===== config.mk =====
export PLATFORM = asap7
export DESIGN_NAME = load_store_unit_flat
export DESIGN_NICKNAME = d
export VERILOG_FILES = /design/src/rtl/load_store_unit_pkg.sv /design/src/rtl/load_store_unit_if.sv /design/src/rtl/load_store_unit_lane.sv /design/src/rtl/load_store_unit.sv /design/src/flat_wrapper.sv
export SDC_FILE = /design/constraint.sdc
export NUM_CORES = 1
export LEC_CHECK = 0
export BUFFER_PORTS_ARGS = -buffer_cell BUFx2_ASAP7_75t_R
export CORE_MARGIN = 1.5
export CORE_UTILIZATION = 57
export CORNER = TC
export CTS_BUF_LIST = BUFx8_ASAP7_75t_R
export DETAILED_ROUTE_END_ITERATION = 10
export GPL_ROUTABILITY_DRIVEN = 0
export GPL_TIMING_DRIVEN = 0
export MAX_ROUTING_LAYER = M5
export PLACE_DENSITY = 0.84
export SYNTH_ARGS = -nofsm -noshare
export SYNTH_HDL_FRONTEND = slang
export SYNTH_SLANG_ARGS = --single-unit

===== constraint.sdc =====
# times in ps, capacitances in fF
create_clock -name clk -period 370 [get_ports clk]
set_input_delay 37 -clock clk [delete_from_list [all_inputs] [get_ports clk]]
set_output_delay 37 -clock clk [all_outputs]
set_load 2 [all_outputs]

===== src/rtl/load_store_unit_pkg.sv =====
// Shared op codes, FSM state encoding and request-decode helpers for the load/store unit.
package load_store_unit_pkg;

  localparam int WORD_LEN = 32;

  localparam logic [2:0] LSU_OP_LB  = 3'b000;
  localparam logic [2:0] LSU_OP_LH  = 3'b001;
  localparam logic [2:0] LSU_OP_LW  = 3'b011;
  localparam logic [2:0] LSU_OP_LBU = 3'b100;
  localparam logic [2:0] LSU_OP_LHU = 3'b101;

  typedef enum logic [2:0] {
    LSU_IDLE   = 3'd0,
    LSU_LOAD   = 3'd1,
    LSU_RMW_RD = 3'd2,
    LSU_WRITE  = 3'd3,
    LSU_ERR    = 3'd4,
    LSU_DONE   = 3'd5
  } lsu_state_e;

  // Stores have no signedness, so the unsigned bit is dropped before decoding.
  function automatic logic [2:0] lsu_eff_op(input logic we, input logic [2:0] op);
    return we ? {1'b0, op[1:0]} : op;
  endfunction

  function automatic logic lsu_op_legal(input logic [2:0] op);
    case (op)
      LSU_OP_LB, LSU_OP_LH, LSU_OP_LW, LSU_OP_LBU, LSU_OP_LHU: return 1'b1;
      default:                                                  return 1'b0;
    endcase
  endfunction

  function automatic logic lsu_misaligned(input logic [2:0] op, input logic [1:0] addr_lo);
    case (op[1:0])
      2'b01:   return addr_lo[0];
      2'b11:   return addr_lo != 2'b00;
      default: return 1'b0;
    endcase
  endfunction

endpackage


===== src/rtl/load_store_unit_if.sv =====
// Request/response bus from the MEM stage and the word-only data memory bus.
interface lsu_req_if import load_store_unit_pkg::*; #(parameter int W = WORD_LEN);
  logic         req_valid;
  logic         req_ready;
  logic         req_we;
  logic [2:0]   req_op;
  logic [W-1:0] req_addr;
  logic [W-1:0] req_wdata;
  logic         rsp_valid;
  logic [W-1:0] rsp_rdata;
  logic         rsp_err;

  modport master (
    output req_valid, req_we, req_op, req_addr, req_wdata,
    input  req_ready, rsp_valid, rsp_rdata, rsp_err
  );
  modport slave (
    input  req_valid, req_we, req_op, req_addr, req_wdata,
    output req_ready, rsp_valid, rsp_rdata, rsp_err
  );
endinterface

interface lsu_mem_if import load_store_unit_pkg::*; #(parameter int W = WORD_LEN);
  logic [W-1:0] mem_addr;
  logic         mem_re;
  logic         mem_we;
  logic [W-1:0] mem_wdata;
  logic [W-1:0] mem_rdata;

  modport master (
    output mem_addr, mem_re, mem_we, mem_wdata,
    input  mem_rdata
  );
  modport slave (
    input  mem_addr, mem_re, mem_we, mem_wdata,
    output mem_rdata
  );
endinterface


===== src/rtl/load_store_unit_lane.sv =====
// Combinational byte-lane logic: extracts/extends load data and merges sub-word store data into a word.
module lsu_lane
  import load_store_unit_pkg::*;
#(
  parameter int W = WORD_LEN
) (
  input  logic [W-1:0] word_i,
  input  logic [1:0]   addr_i,
  input  logic [2:0]   op_i,
  input  logic [W-1:0] sdata_i,
  output logic [W-1:0] load_o,
  output logic [W-1:0] store_o
);

  logic [7:0]  lane_b [4];
  logic [7:0]  sel_b;
  logic [15:0] sel_h;

  for (genvar gi = 0; gi < 4; gi++) begin : g_lane
    logic       hit;
    logic [7:0] src;

    assign lane_b[gi] = word_i[8*gi +: 8];

    // A byte store always sources data byte 0; a half store sources byte 0 or 1 by lane parity.
    always_comb begin
      hit = 1'b1;
      src = sdata_i[8*gi +: 8];
      case (op_i[1:0])
        2'b00: begin
          hit = (addr_i == 2'(gi));
          src = sdata_i[7:0];
        end
        2'b01: begin
          hit = (addr_i[1] == 1'(gi / 2));
          src = sdata_i[8*(gi % 2) +: 8];
        end
        default: ;
      endcase
    end

    assign store_o[8*gi +: 8] = hit ? src : lane_b[gi];
  end

  assign sel_b = lane_b[addr_i];
  assign sel_h = addr_i[1] ? word_i[31:16] : word_i[15:0];

  always_comb begin
    load_o = word_i;
    case (op_i)
      LSU_OP_LB:  load_o = {{(W-8){sel_b[7]}}, sel_b};
      LSU_OP_LBU: load_o = {{(W-8){1'b0}}, sel_b};
      LSU_OP_LH:  load_o = {{(W-16){sel_h[15]}}, sel_h};
      LSU_OP_LHU: load_o = {{(W-16){1'b0}}, sel_h};
      default:    load_o = word_i;
    endcase
  end

endmodule


===== src/rtl/load_store_unit.sv =====
// MIPS load/store unit: one request at a time, sub-word stores done as read-modify-write on a word memory.
module load_store_unit
  import load_store_unit_pkg::*;
#(
  parameter int W = WORD_LEN
) (
  input  logic   clk,
  input  logic   rst_n,
  lsu_req_if.slave  req,
  lsu_mem_if.master mem
);

  lsu_state_e   state_q, state_d;
  logic         we_q, we_d;
  logic [2:0]   op_q, op_d;
  logic [W-1:0] addr_q, addr_d;
  logic [W-1:0] wdata_q, wdata_d;
  logic [W-1:0] merge_q, merge_d;
  logic [W-1:0] rdata_q, rdata_d;
  logic         err_q, err_d;

  logic [2:0]   eff_op;
  logic [W-1:0] lane_word;
  logic [W-1:0] lane_load;
  logic [W-1:0] lane_store;

  assign eff_op = lsu_eff_op(req.req_we, req.req_op);

  // The lane sees live memory data while loading and the captured word while writing back.
  assign lane_word = (state_q == LSU_WRITE) ? merge_q : mem.mem_rdata;

  lsu_lane #(.W(W)) u_lane (
    .word_i  (lane_word),
    .addr_i  (addr_q[1:0]),
    .op_i    (op_q),
    .sdata_i (wdata_q),
    .load_o  (lane_load),
    .store_o (lane_store)
  );

  always_comb begin
    state_d = state_q;
    we_d    = we_q;
    op_d    = op_q;
    addr_d  = addr_q;
    wdata_d = wdata_q;
    merge_d = merge_q;
    rdata_d = rdata_q;
    err_d   = err_q;
    case (state_q)
      LSU_IDLE: begin
        if (req.req_valid) begin
          we_d    = req.req_we;
          op_d    = eff_op;
          addr_d  = req.req_addr;
          wdata_d = req.req_wdata;
          rdata_d = '0;
          err_d   = 1'b0;
          if (!lsu_op_legal(eff_op) || lsu_misaligned(eff_op, req.req_addr[1:0]))
            state_d = LSU_ERR;
          else if (!req.req_we)
            state_d = LSU_LOAD;
          else if (eff_op[1:0] == 2'b11)
            state_d = LSU_WRITE;
          else
            state_d = LSU_RMW_RD;
        end
      end
      LSU_LOAD: begin
        rdata_d = lane_load;
        state_d = LSU_DONE;
      end
      LSU_RMW_RD: begin
        merge_d = mem.mem_rdata;
        state_d = LSU_WRITE;
      end
      LSU_WRITE: state_d = LSU_DONE;
      LSU_ERR: begin
        err_d   = 1'b1;
        state_d = LSU_DONE;
      end
      LSU_DONE: state_d = LSU_IDLE;
      default:  state_d = LSU_IDLE;
    endcase
  end

  always_ff @(posedge clk) begin
    if (!rst_n) begin
      state_q <= LSU_IDLE;
      we_q    <= 1'b0;
      op_q    <= '0;
      addr_q  <= '0;
      wdata_q <= '0;
      merge_q <= '0;
      rdata_q <= '0;
      err_q   <= 1'b0;
    end else begin
      state_q <= state_d;
      we_q    <= we_d;
      op_q    <= op_d;
      addr_q  <= addr_d;
      wdata_q <= wdata_d;
      merge_q <= merge_d;
      rdata_q <= rdata_d;
      err_q   <= err_d;
    end
  end

  assign req.req_ready = (state_q == LSU_IDLE);
  assign req.rsp_valid = (state_q == LSU_DONE);
  assign req.rsp_rdata = rdata_q;
  assign req.rsp_err   = err_q && (state_q == LSU_DONE);

  assign mem.mem_addr  = (state_q == LSU_IDLE) ? '0 : {addr_q[W-1:2], 2'b00};
  assign mem.mem_re    = (state_q == LSU_LOAD) || (state_q == LSU_RMW_RD);
  assign mem.mem_we    = (state_q == LSU_WRITE);
  assign mem.mem_wdata = (state_q == LSU_WRITE) ? lane_store : '0;

endmodule


===== src/flat_wrapper.sv =====
// flat-port wrapper written by rule: the top's interface ports become plain ports
module load_store_unit_flat import load_store_unit_pkg::*;
#(
  parameter int W = WORD_LEN
)
  (clk, rst_n, req_req_valid, req_req_we, req_req_op, req_req_addr, req_req_wdata, req_req_ready, req_rsp_valid, req_rsp_rdata, req_rsp_err, mem_mem_addr, mem_mem_re, mem_mem_we, mem_mem_wdata, mem_mem_rdata);
  lsu_req_if #(.W(W)) req_i ();
  lsu_mem_if #(.W(W)) mem_i ();
  input  logic clk;
  input  logic rst_n;
  input wire logic [$bits(req_i.req_valid)-1:0] req_req_valid;
  input wire logic [$bits(req_i.req_we)-1:0] req_req_we;
  input wire logic [$bits(req_i.req_op)-1:0] req_req_op;
  input wire logic [$bits(req_i.req_addr)-1:0] req_req_addr;
  input wire logic [$bits(req_i.req_wdata)-1:0] req_req_wdata;
  output wire logic [$bits(req_i.req_ready)-1:0] req_req_ready;
  output wire logic [$bits(req_i.rsp_valid)-1:0] req_rsp_valid;
  output wire logic [$bits(req_i.rsp_rdata)-1:0] req_rsp_rdata;
  output wire logic [$bits(req_i.rsp_err)-1:0] req_rsp_err;
  output wire logic [$bits(mem_i.mem_addr)-1:0] mem_mem_addr;
  output wire logic [$bits(mem_i.mem_re)-1:0] mem_mem_re;
  output wire logic [$bits(mem_i.mem_we)-1:0] mem_mem_we;
  output wire logic [$bits(mem_i.mem_wdata)-1:0] mem_mem_wdata;
  input wire logic [$bits(mem_i.mem_rdata)-1:0] mem_mem_rdata;
  assign req_i.req_valid = req_req_valid;
  assign req_i.req_we = req_req_we;
  assign req_i.req_op = req_req_op;
  assign req_i.req_addr = req_req_addr;
  assign req_i.req_wdata = req_req_wdata;
  assign req_req_ready = req_i.req_ready;
  assign req_rsp_valid = req_i.rsp_valid;
  assign req_rsp_rdata = req_i.rsp_rdata;
  assign req_rsp_err = req_i.rsp_err;
  assign mem_mem_addr = mem_i.mem_addr;
  assign mem_mem_re = mem_i.mem_re;
  assign mem_mem_we = mem_i.mem_we;
  assign mem_mem_wdata = mem_i.mem_wdata;
  assign mem_i.mem_rdata = mem_mem_rdata;
  load_store_unit #(.W(W)) u_core (.clk(clk), .rst_n(rst_n), .req(req_i), .mem(mem_i));
endmodule

==> summary.txt, run 1 <==
Route
  – WL/cell: 2.61 um
  – M2 WL: between 1 and 1.5 mm
  – Drt total wl: 3.38 mm
  – Drt pass-1 iters: 6
  – Remaining antenna violation count: 0
  – DRC: 0
  – DR vias/cell: roughly 8
  – Via count: about 10,000
  – WL M3: between 1 and 1.5 mm
  – Initial drt markers: 235
  – M4 WL: between 600 and 700 um
  – Top routing layer in use: M5

Power and ir drop
  – Comb power frac: 37.1%
  – Leakage: 135 nW
  – Pwr dens: 10,500 mW/mm^2
  – Max IR drop VDD: around 4.3 mV
  – Seq pwr share: 37.6%
  – Clock share of power: 25.3%
  – Psw: 0.505 mW
  – Pint: 0.966 mW
  – Sw frac: 34.3%

Worst setup path
  – CP arrival: between 300 and 400 ps
  – CP most frequent cell: NOR2x1
  – Crit Path Category: reg -> out
  – Data required, critical path: about 330 ps
  – Crit start category: register
  – Critical Path Fanout Max: 7
  – Worst-path cell chain: INVx3 -> OR3x1 -> INVx2 -> BUFx6f -> NOR2x1 -> AO21x2 -> NOR2x1 -> OA21x2 -> BUFx3
  – CP peak stage delay: ~62 ps
  – Crit end category: output port
  – Worst Reg2Reg Path Length in Cells: 8
  – Critical-path top delay cell: DFFHQNx1

Yosys
  – Synthesized area: roughly 110 um^2
  – Post-synthesis compound-gate area fraction: 32.3%
  – Number of library cell types mapped by synthesis: 34
  – Adder-Cell Fraction of Synth Area: 0%
  – Synth Area per Inst: 0.121 um^2
  – Synth area leaders: DFFHQNx1 35%, OA211x2 16%, NAND2x1 11%
  – Ys async rst share: 0%
  – Seq/Total Area, Yosys: 34.9%
  – Yosys synthesis warning count: 1
  – #FFs+latches synth: 135
  – Gate Count Post-Synth: 932
  – Simple-gate share of the synthesized area: 23.8%
  – XOR/XNOR Fraction of Synth Area: 0%
  – Prevailing post-synth register cell: DFFHQNx1
  – Post-synth top area share: 34.9%
  – Largest family of logic cells by synthesized area: compound AO/OA/AOI/OAI gates
  – Area leader, netlist: DFFHQNx1

Floorplan
  – Initial Util: 58.4%
  – Die width: 17.1 um
  – I/O pin total: 204
  – Die area: between 200 and 300 um^2
  – Core area: between 150 and 200 um^2
  – FP Rows: between 50 and 60
  – Die height: 17.1 um

GRT
  – First-pass GRT wire length: 4.89 mm
  – Total gr overflow: 0
  – Gr usage total: approximately 18%
  – Pin count of the biggest net entering global routing: 20
  – Vias in the first global route: 9,073

Timing
  – Final Hold Fails: 0
  – Fin. max-slew vios: 0
  – Max Clock Freq: 2720 MHz
  – Slew @ Worst Pin: 105 ps
  – Setup-failing EPs final: 0
  – Final Cycle Share: between 90% and 100%
  – Worst slew margin: 67.3%
  – Post-route setup slack: 2.82 ps
  – RSZ-0062 raised after global routing: yes
  – TNS Setup: 0 ps
  – Final Critical Period: 367 ps
  – Final clock skew: 7.41 ps

Placed design
  – Post-Place Setup Slack: -15.4 ps
  – Cells after DPL: 1,236
  – I/O Buffers: roughly 200
  – Detailed placement HPWL: 2.58 mm
  – Area of placed instances: 131 um^2

Final layout
  – Post-route cell area: ~140 um^2
  – Share of cells above drive strength 1: around 50%
  – Finished Layout Cells: 1,295
  – Most common cell after layout, fill and taps aside: BUFx2
  – Fin nets: approximately 1,300
  – Diodes inserted: 0
  – Most frequent cells in the layout: 254 x BUFx2, 155 x OA211x2, 140 x NAND2x1
  – Synth-to-layout area growth: 23.8%

CTS
  – TritonCTS clock tree: done
  – Hold buffer count at cts: 0
  – Root Buffer: BUFx8
  – Num CTS Buffers: 17
  – H-tree levels: 4
  – Clock Pin Slew Worst Setup and Hold Paths: 16 ps
  – CTS Buffer Depth: 2
  – Worst skew pair latency: 67 ps
  – CTS Sinks: ~140

Flow run
  – Max-cap violations: 0

Run status
  – Status: completed

Min path
  – Worst hold path type: in -> reg
  – Hold Path Depth: 2
[what timing repair did]
item | CTS | global route
setup buffers | 15 | 13
resized for setup | 60 | 29
gates cloned | 0 | 2
endpoints found under the hold margin | 0 | 0
endpoints found under the setup margin | 64 | 33
pin swaps | 3 | 7
[cell usage after synthesis, types with 5 or more instances]
master	n
AND2x2	18
AND3x1	15
AND4x1	16
AO21x1	91
AO32x1	7
AOI21x1	6
BUFx2	86
DFFHQNx1	135
INVx1	81
NAND2x1	141
NOR2x1	65
OA211x2	155
OA21x2	28
OAI21x1	5
OAI22x1	20
OR2x2	16
OR3x1	19
OR4x1	5
[per-layer routing]
layer	GRT usage, %	up-vias
M6	-	0
M4	8.31	176
M5	5.23	0
M2	28.4	5211
M3	25.3	1030
M7	-	-
M1	-	3756
[final timing paths]
check,start,end,slack [ps]
setup / recovery,u_core.state_q[2]$_SDFFE_PN0P_,mem_mem_wdata[16],3
hold / removal,req_req_addr[18],u_core.addr_q[18]$_SDFFE_PN0P_,3
setup reg to reg,u_core.state_q[0]$_SDFFE_PN0P_,u_core.wdata_q[24]$_SDFFE_PN0P_,16
hold reg to reg,u_core.req.rsp_rdata[1]$_SDFFE_PN0P_,u_core.req.rsp_rdata[1]$_SDFFE_PN0P_,52
[cell families (layout without fill, tap and decap cells)]
logic type             after synthesis  count (layout)
buffers and inverters              170             430
other                                1               2
AOI/OAI and AO/OA                  327             327
DFF                                135             135
and+or+nand+nor                    299             299
[layout make-up]
cell class	instances	area, um^2
tap	102	2.97
sequential	135	39.4
tie	2	0.0875
clock inverter	12	0.919
clock buffer	20	3.50
inverter	82	3.70
multi-input combinational	626	63.9
fill	1031	53.5
buffer	85	7.64
timing repair buffer	231	17.7
[power groups by stage]
| stage | clock [mW] | sequential [mW] | combinational, mW |
|---|---|---|---|
| 5_1_grt | 0.384 | 0.555 | 0.565 |
| 6_report | 0.373 | 0.553 | 0.546 |
| 3_5_place_dp | 0 | 0.567 | 0.503 |
| 3_3_place_gp | 0 | 0.566 | 0.500 |
| 4_1_cts | 0.372 | 0.553 | 0.526 |
| 2_1_floorplan | 0 | 0.561 | 0.401 |
[critical path: cells and delay by family (launching register included)]
family	cells	cell delay [ps]
flops	1	62
simple gates	3	62
compound gates	2	56
buf+inv	4	81
[stage by stage]
| step | hold WS [ps] | power [mW] | util, % |
|---|---|---|---|
| floorplan | 49.6 | 0.962 | - |
| global placement | 51.8 | 1.07 | 67.5 |
| detailed placement | 52.1 | 1.07 | 67.5 |
| CTS | 0.287 | 1.45 | 71.2 |
| global route | 0.267 | 1.50 | 72.3 |
| finish | 3.23 | 1.47 | 72.3 |
[registers in the layout (all words and copies together) (netlist names)]
name and flops:
u_core.addr_q 32, u_core.err_q 1, u_core.merge_q 32, u_core.op_q 3, u_core.req.rsp_rdata 32, u_core.state_q 3
u_core.wdata_q 32
Power figures use the tool's default switching activity.
==> run 2: changes to the inputs <==
--- a/config.mk
+++ b/config.mk
@@ -6,6 +6,7 @@
 export NUM_CORES = 1
 export LEC_CHECK = 0
 export BUFFER_PORTS_ARGS = -buffer_cell BUFx2_ASAP7_75t_R
+export CORE_ASPECT_RATIO = 0.9
 export CORE_MARGIN = 1.5
 export CORE_UTILIZATION = 57
 export CORNER = TC
==> summary.txt, run 2 (synthesized netlist as in run 1, its figures left out) <==
Worst setup path
  – Critical-path top delay cell: DFFHQNx1 (unchanged)
  – Crit start category: register (unchanged)
  – CP peak stage delay: 63 ps (was 62 ps)
  – CP arrival: 334 ps (was 330 ps)
  – Crit end category: output port (unchanged)
  – Delay-heaviest family, CP: buffers and inverters (unchanged)
  – Worst-path cell chain: INVx3 -> OR3x1 -> INVx2 -> BUFx6f -> NOR2x1 -> AO21x2 -> NOR2x1 -> OA21x2 -> BUFx6f (was INVx3 -> OR3x1 -> INVx2 -> BUFx6f -> NOR2x1 -> AO21x2 -> NOR2x1 -> OA21x2 -> BUFx3)
  – Reg-to-Reg Start: u_core.state_q[0]$_SDFFE_PN0P_ (unchanged)
  – CP bufs+invs: 4 (unchanged)
  – Crit path from: u_core.state_q[2]$_SDFFE_PN0P_ (unchanged)
  – Data required, critical path: 333 ps (about the same)
  – Crit Path Category: reg -> out (unchanged)
  – Critical Path Fanout Max: 6 (was 7)

Route
  – DR vias/cell: 7.86 (about the same)
  – WL/cell: 2.60 um (was 2.61 um)
  – Drt pass-1 iters: 4 (was 6)
  – Drt total wl: 3.41 mm (was 3.38 mm)
  – Remaining antenna violation count: 0 (unchanged)
  – DRC: 0 (unchanged)
  – Via count: 10,300 (was 10,200)
  – Initial drt markers: 358 (was 235)

Floorplan
  – I/O pin total: 204 (unchanged)
  – Initial Util: 57.7% (was 58.4%)
  – FP Rows: 49 (was 51)
  – Core area: 196 um^2 (was 193 um^2)
  – Die width: 17.8 um (was 17.1 um)
  – Die height: 16.4 um (was 17.1 um)
  – Die area: 292 um^2 (about the same)

Power and ir drop
  – Pwr dens: 10,400 mW/mm^2 (was 10,500 mW/mm^2)
  – Max IR drop VDD: 4.01 mV (was 4.35 mV)
  – Tot Pwr: 1.47 mW (about the same)
  – Leakage: 137 nW (was 135 nW)

Min path
  – Min-delay src: req_req_addr[15] (was req_req_addr[18])
  – Worst hold path type: in -> reg (unchanged)

CTS
  – Clock Pin Slew Worst Setup and Hold Paths: 18 ps (was 16 ps)
  – Worst skew pair latency: 66 ps (was 67 ps)
  – CTS Sinks: 135 (unchanged)
  – H-tree levels: 4 (unchanged)
  – Root Buffer: BUFx8 (unchanged)
  – CTS Buffer Depth: 2 (unchanged)
  – Num CTS Buffers: 17 (unchanged)
  – TritonCTS clock tree: done (unchanged)

Timing
  – Max Clock Freq: 2700 MHz (was 2720 MHz)
  – Final Hold Fails: 0 (unchanged)
  – RSZ-0062 raised after global routing: yes (unchanged)
  – Final Critical Period: 371 ps (was 367 ps)
  – Final Cycle Share: 100% (was 99.2%)
  – Post-route setup slack: -0.843 ps (was 2.82 ps)
  – Worst slew margin: 68.1% (was 67.3%)
  – Setup-failing EPs final: 1 (was 0)
  – Final clock skew: 5.48 ps (was 7.41 ps)
  – Slew @ Worst Pin: 102 ps (was 105 ps)
  – Fin. max-slew vios: 0 (unchanged)

GRT
  – GR Util M4: 7.63% (was 8.31%)
  – GR Util M2: 29.3% (was 28.4%)
  – M3 Use GR: 25.1% (was 25.3%)
  – Gr usage total: 17.4% (was 17.7%)
  – Pin count of the biggest net entering global routing: 20 (unchanged)
  – GRT busiest layer: M2 (unchanged)
  – Total gr overflow: 0 (unchanged)
  – Vias in the first global route: 8,972 (was 9,073)
  – First-pass GRT wire length: 4.89 mm (about the same)

Placed design
  – Cells after DPL: 1,232 (was 1,236)
  – I/O Buffers: 201 (unchanged)
  – Detailed placement HPWL: 2.58 mm (about the same)
  – Post-Place Setup Slack: -13.9 ps (was -15.4 ps)

Final layout
  – Share of cells above drive strength 1: 50.6% (was 49.6%)
  – Most frequent cells in the layout: 274 x BUFx2, 155 x OA211x2, 140 x NAND2x1 (was 254 x BUFx2, 155 x OA211x2, 140 x NAND2x1)
  – FILL cells: 1,035 (was 1,031)
  – Finished Layout Cells: 1,312 (was 1,295)
  – Footprint of the multi-input gates: 63.9 um^2 (unchanged)
  – Sequential Area: 39.4 um^2 (unchanged)
  – Synth-to-layout area growth: 25.4% (was 23.8%)
  – Fin nets: 1,305 (was 1,283)
  – Most common cell after layout, fill and taps aside: BUFx2 (unchanged)
  – Diodes inserted: 0 (unchanged)

Run status
  – Status: finished, violations left (was completed)
  – Failing checks: setup timing

Flow run
  – Max-cap violations: 0 (unchanged)
==> run 2: path summary, 6_finish.rpt <==
| check | endpoint | slack, ps | cells after the start |
|---|---|---|---|
| worst max-delay path | mem_mem_wdata[17] | -0.8 | 9 |
| worst min-delay path | u_core.addr_q[15]$_SDFFE_PN0P_ | 2 | 2 |
| worst max register to register | u_core.addr_q[30]$_SDFFE_PN0P_ | 17 | 8 |
| worst min register to register | u_core.req.rsp_rdata[6]$_SDFFE_PN0P_ | 52 | 1 |
==> run 2: final cells by class <==
cell class	count	share of cell area (%)
multi-input combinational	626	45.1
sequential	135	27.8
timing repair buffer	252	13.6
buffer	86	5.64
inverter	82	2.60
clock buffer	17	2.10
tap	98	2.02
clock inverter	14	1.04
tie	2	0.0618
==> run 2: routing by layer <==
layer  up-vias  share of wire [%]  routed length [um]
M1        3799                  -                   -
M2        5356                 33                1130
M3        1019                 45                1540
M4         143                 18                 598
M5           0                4.1                 140
M6           0                  0                   0
M7           -                  0                   0
==> run 2: repair_timing <==
item                       4_1_cts  5_1_grt
hold endpoints to repair         0       19
setup buffers                   12       18
setup endpoints to repair       64       62
resized for setup               47       37
hold buffers                     0       19
pin swaps                        3       10
cloned                           1        1
==> run 2: report_power, final <==
group          switching, mW  internal, mW
clock                  0.190         0.174
combinational          0.292         0.263
sequential            0.0394         0.512
total                  0.521         0.950
==> run 2: metrics by stage <==
step	util, %	hold WS (ps)	setup TNS (ps)	cell area (um^2)
finish	72.3	2.00	-0.843	142
detailed placement	66.7	52.8	-187	130
global route	72.3	-0.172	-35.6	142
floorplan	-	49.6	0	113
global placement	66.7	51.8	-153	130
CTS	70.0	1.91	0	137
==> run 3: changes to the inputs <==
--- a/config.mk
+++ b/config.mk
@@ -15,7 +15,7 @@
 export GPL_ROUTABILITY_DRIVEN = 0
 export GPL_TIMING_DRIVEN = 0
 export MAX_ROUTING_LAYER = M5
-export PLACE_DENSITY = 0.84
+export PLACE_DENSITY = 0.88
 export SYNTH_ARGS = -nofsm -noshare
 export SYNTH_HDL_FRONTEND = slang
 export SYNTH_SLANG_ARGS = --single-unit
==> summary.txt, run 3 (synthesized netlist as in run 1, its figures left out) <==
Run status
  – Status: completed (was finished, violations left)

Worst setup path
  – CP peak stage delay: 64 ps (was 63 ps)
  – CP bufs+invs: 3 (was 4)
  – Worst-path cell chain: INVx2 -> AO21x2 -> OA21x2 -> BUFx3 -> NAND2x1 -> OA211x2 -> BUFx2 (was INVx3 -> OR3x1 -> INVx2 -> BUFx6f -> NOR2x1 -> AO21x2 -> NOR2x1 -> OA21x2 -> BUFx6f)
  – CP arrival: 328 ps (was 334 ps)
  – Delay-heaviest family, CP: compound AO/OA/AOI/OAI gates (was buffers and inverters)
  – Data required, critical path: 333 ps (about the same)
  – Critical-path top delay cell: DFFHQNx1 (unchanged)
  – Crit start category: register (unchanged)
  – Critical Path Fanout Max: 10 (was 6)
  – Crit end category: output port (unchanged)
  – Crit Path Category: reg -> out (unchanged)

Timing
  – TNS Setup: 0 ps (was -0.843 ps)
  – Worst slew margin: 68.0% (was 68.1%)
  – Final Hold Fails: 0 (unchanged)
  – Fin Hold WS: 2.99 ps (was 2.00 ps)
  – Setup-failing EPs final: 0 (was 1)
  – Final clock skew: 4.67 ps (was 5.48 ps)
  – Slew @ Worst Pin: 102 ps (about the same)
  – Final Cycle Share: 98.6% (was 100%)
  – Final Critical Period: 365 ps (was 371 ps)
  – RSZ-0062 raised after global routing: yes (unchanged)
  – Max Clock Freq: 2740 MHz (was 2700 MHz)
  – Fin. max-slew vios: 0 (unchanged)

GRT
  – Total gr overflow: 0 (unchanged)
  – Gr usage total: 17.2% (was 17.4%)
  – Pin count of the biggest net entering global routing: 20 (unchanged)
  – Vias in the first global route: 9,053 (was 8,972)
  – First-pass GRT wire length: 4.87 mm (was 4.89 mm)

Floorplan
  – I/O pin total: 204 (unchanged)
  – Die height: 16.4 um (unchanged)
  – Die area: 292 um^2 (unchanged)
  – FP Rows: 49 (unchanged)
  – Die width: 17.8 um (unchanged)
  – Initial Util: 57.7% (unchanged)
  – Core area: 196 um^2 (unchanged)

Final layout
  – FILL cells: 1,025 (was 1,035)
  – Diodes inserted: 0 (unchanged)
  – Footprint of the multi-input gates: 63.8 um^2 (was 63.9 um^2)
  – Most frequent cells in the layout: 258 x BUFx2, 155 x OA211x2, 140 x NAND2x1 (was 274 x BUFx2, 155 x OA211x2, 140 x NAND2x1)
  – Fin nets: 1,279 (was 1,305)
  – Most common cell after layout, fill and taps aside: BUFx2 (unchanged)
  – Post-route cell area: 138 um^2 (was 142 um^2)
  – Synth-to-layout area growth: 22.6% (was 25.4%)
  – Share of cells above drive strength 1: 49.2% (was 50.6%)
  – Post-layout util: 70.7% (was 72.3%)
  – Finished Layout Cells: 1,286 (was 1,312)
  – Sequential Area: 39.4 um^2 (unchanged)

Min path
  – Worst hold path type: in -> reg (unchanged)

Power and ir drop
  – Max IR drop VDD: 3.97 mV (was 4.01 mV)
  – Pwr dens: 10,500 mW/mm^2 (was 10,400 mW/mm^2)
  – Leakage: 132 nW (was 137 nW)

CTS
  – Clock Pin Slew Worst Setup and Hold Paths: 18 ps (about the same)
  – Hold buffer count at cts: 0 (unchanged)
  – Num CTS Buffers: 17 (unchanged)
  – Worst skew pair latency: 64 ps (was 66 ps)
  – CTS Sinks: 135 (unchanged)
  – Root Buffer: BUFx8 (unchanged)
  – H-tree levels: 4 (unchanged)
  – CTS Buffer Depth: 2 (unchanged)
  – TritonCTS clock tree: done (unchanged)

Placed design
  – Area of placed instances: 130 um^2 (unchanged)
  – Detailed placement HPWL: 2.59 mm (was 2.58 mm)
  – I/O Buffers: 201 (unchanged)
  – Cells after DPL: 1,232 (unchanged)

Route
  – Via count: 10,200 (was 10,300)
  – M2 WL: 1.05 mm (was 1.13 mm)
  – Drt total wl: 3.35 mm (was 3.41 mm)
  – Drt pass-1 iters: 4 (unchanged)
  – WL/cell: 2.60 um (about the same)
  – DR vias/cell: 7.93 (was 7.86)
  – DRC: 0 (unchanged)
  – WL M3: 1.50 mm (was 1.54 mm)
  – Remaining antenna violation count: 0 (unchanged)
  – M4 WL: 656 um (was 598 um)
  – Initial drt markers: 278 (was 358)

Flow run
  – Max-cap violations: 0 (unchanged)
-- run 3: cell types whose count changed in the layout (fill, tap and decap cells not counted) --
cell	delta
BUFx2	-16
INVx3	+5
BUFx6f	-4
BUFx12f	-3
NOR2x1	+3
NOR2x2	-3
BUFx4f	-2
BUFx8	+2
INVx2	-2
INVx4	-2
BUFx3	-1
CKINVDCx6p67	-1
INVx5	-1
INVx6	-1
-- run 3: where the power goes --
part	total, mW	switching [mW]	internal [mW]
combinational	0.538	0.285	0.252
sequential	0.553	0.0402	0.513
clock	0.365	0.178	0.187
-- run 3: path summary, 6_finish.rpt --
| path | startpoint | end | slack, ps | cells after the start |
|---|---|---|---|---|
| setup / recovery | u_core.addr_q[0]$_SDFFE_PN0P_ | mem_mem_wdata[7] | 5 | 7 |
| hold / removal | req_req_addr[31] | u_core.addr_q[31]$_SDFFE_PN0P_ | 3 | 2 |
| setup reg to reg | u_core.addr_q[1]$_SDFFE_PN0P_ | u_core.req.rsp_rdata[26]$_SDFFE_PN0P_ | 18 | 11 |
| hold reg to reg | u_core.req.rsp_rdata[1]$_SDFFE_PN0P_ | u_core.req.rsp_rdata[1]$_SDFFE_PN0P_ | 52 | 1 |
-- run 3: what timing repair did --
action                     in CTS  in global routing
setup endpoints to repair      64                 62
gates resized for setup        41                 25
cloned                          1                  0
pin swaps                       2                  5
setup buffers                   9                 15
hold endpoints to repair        0                  0
-- run 3: final cells by class --
cell class              instances  share of cell area [%]
flip-flops and latches        135                    28.4
tie cells                       2                  0.0632
multi-input cells             626                    46.1
well taps                      98                    2.06
plain buffers                  86                    5.40
repair buffers                226                    12.2
inverters                      82                    2.68
clock buffers                  19                    2.40
clock inverters                12                   0.695
-- run 3: worst register-to-register path, stage delays in order, from the launching register on --
cell and delay [ps]:
DFFHQNx1 52, BUFx3 25, INVx3 11, BUFx6f 19
BUFx3 19, BUFx3 22, AO21x1 23, OR2x2 26
NAND3x1 49, NAND3x2 34, BUFx6f 32, OA211x2 33
-- run 3: stage by stage --
step                      setup slack [ps]  total power [mW]
after floorplan                       36.3             0.962
after global placement               -8.47              1.06
after detailed placement             -9.86              1.07
after CTS                            0.161              1.44
after global routing                 -5.10              1.49
final                                 5.21              1.46
-- run 3: routing by layer --
metal	global-route usage [%]	part of all wire, %
M3	25.0	45
M5	3.80	4.3
M2	28.2	31
M7	-	0
M6	-	0
M4	8.11	20
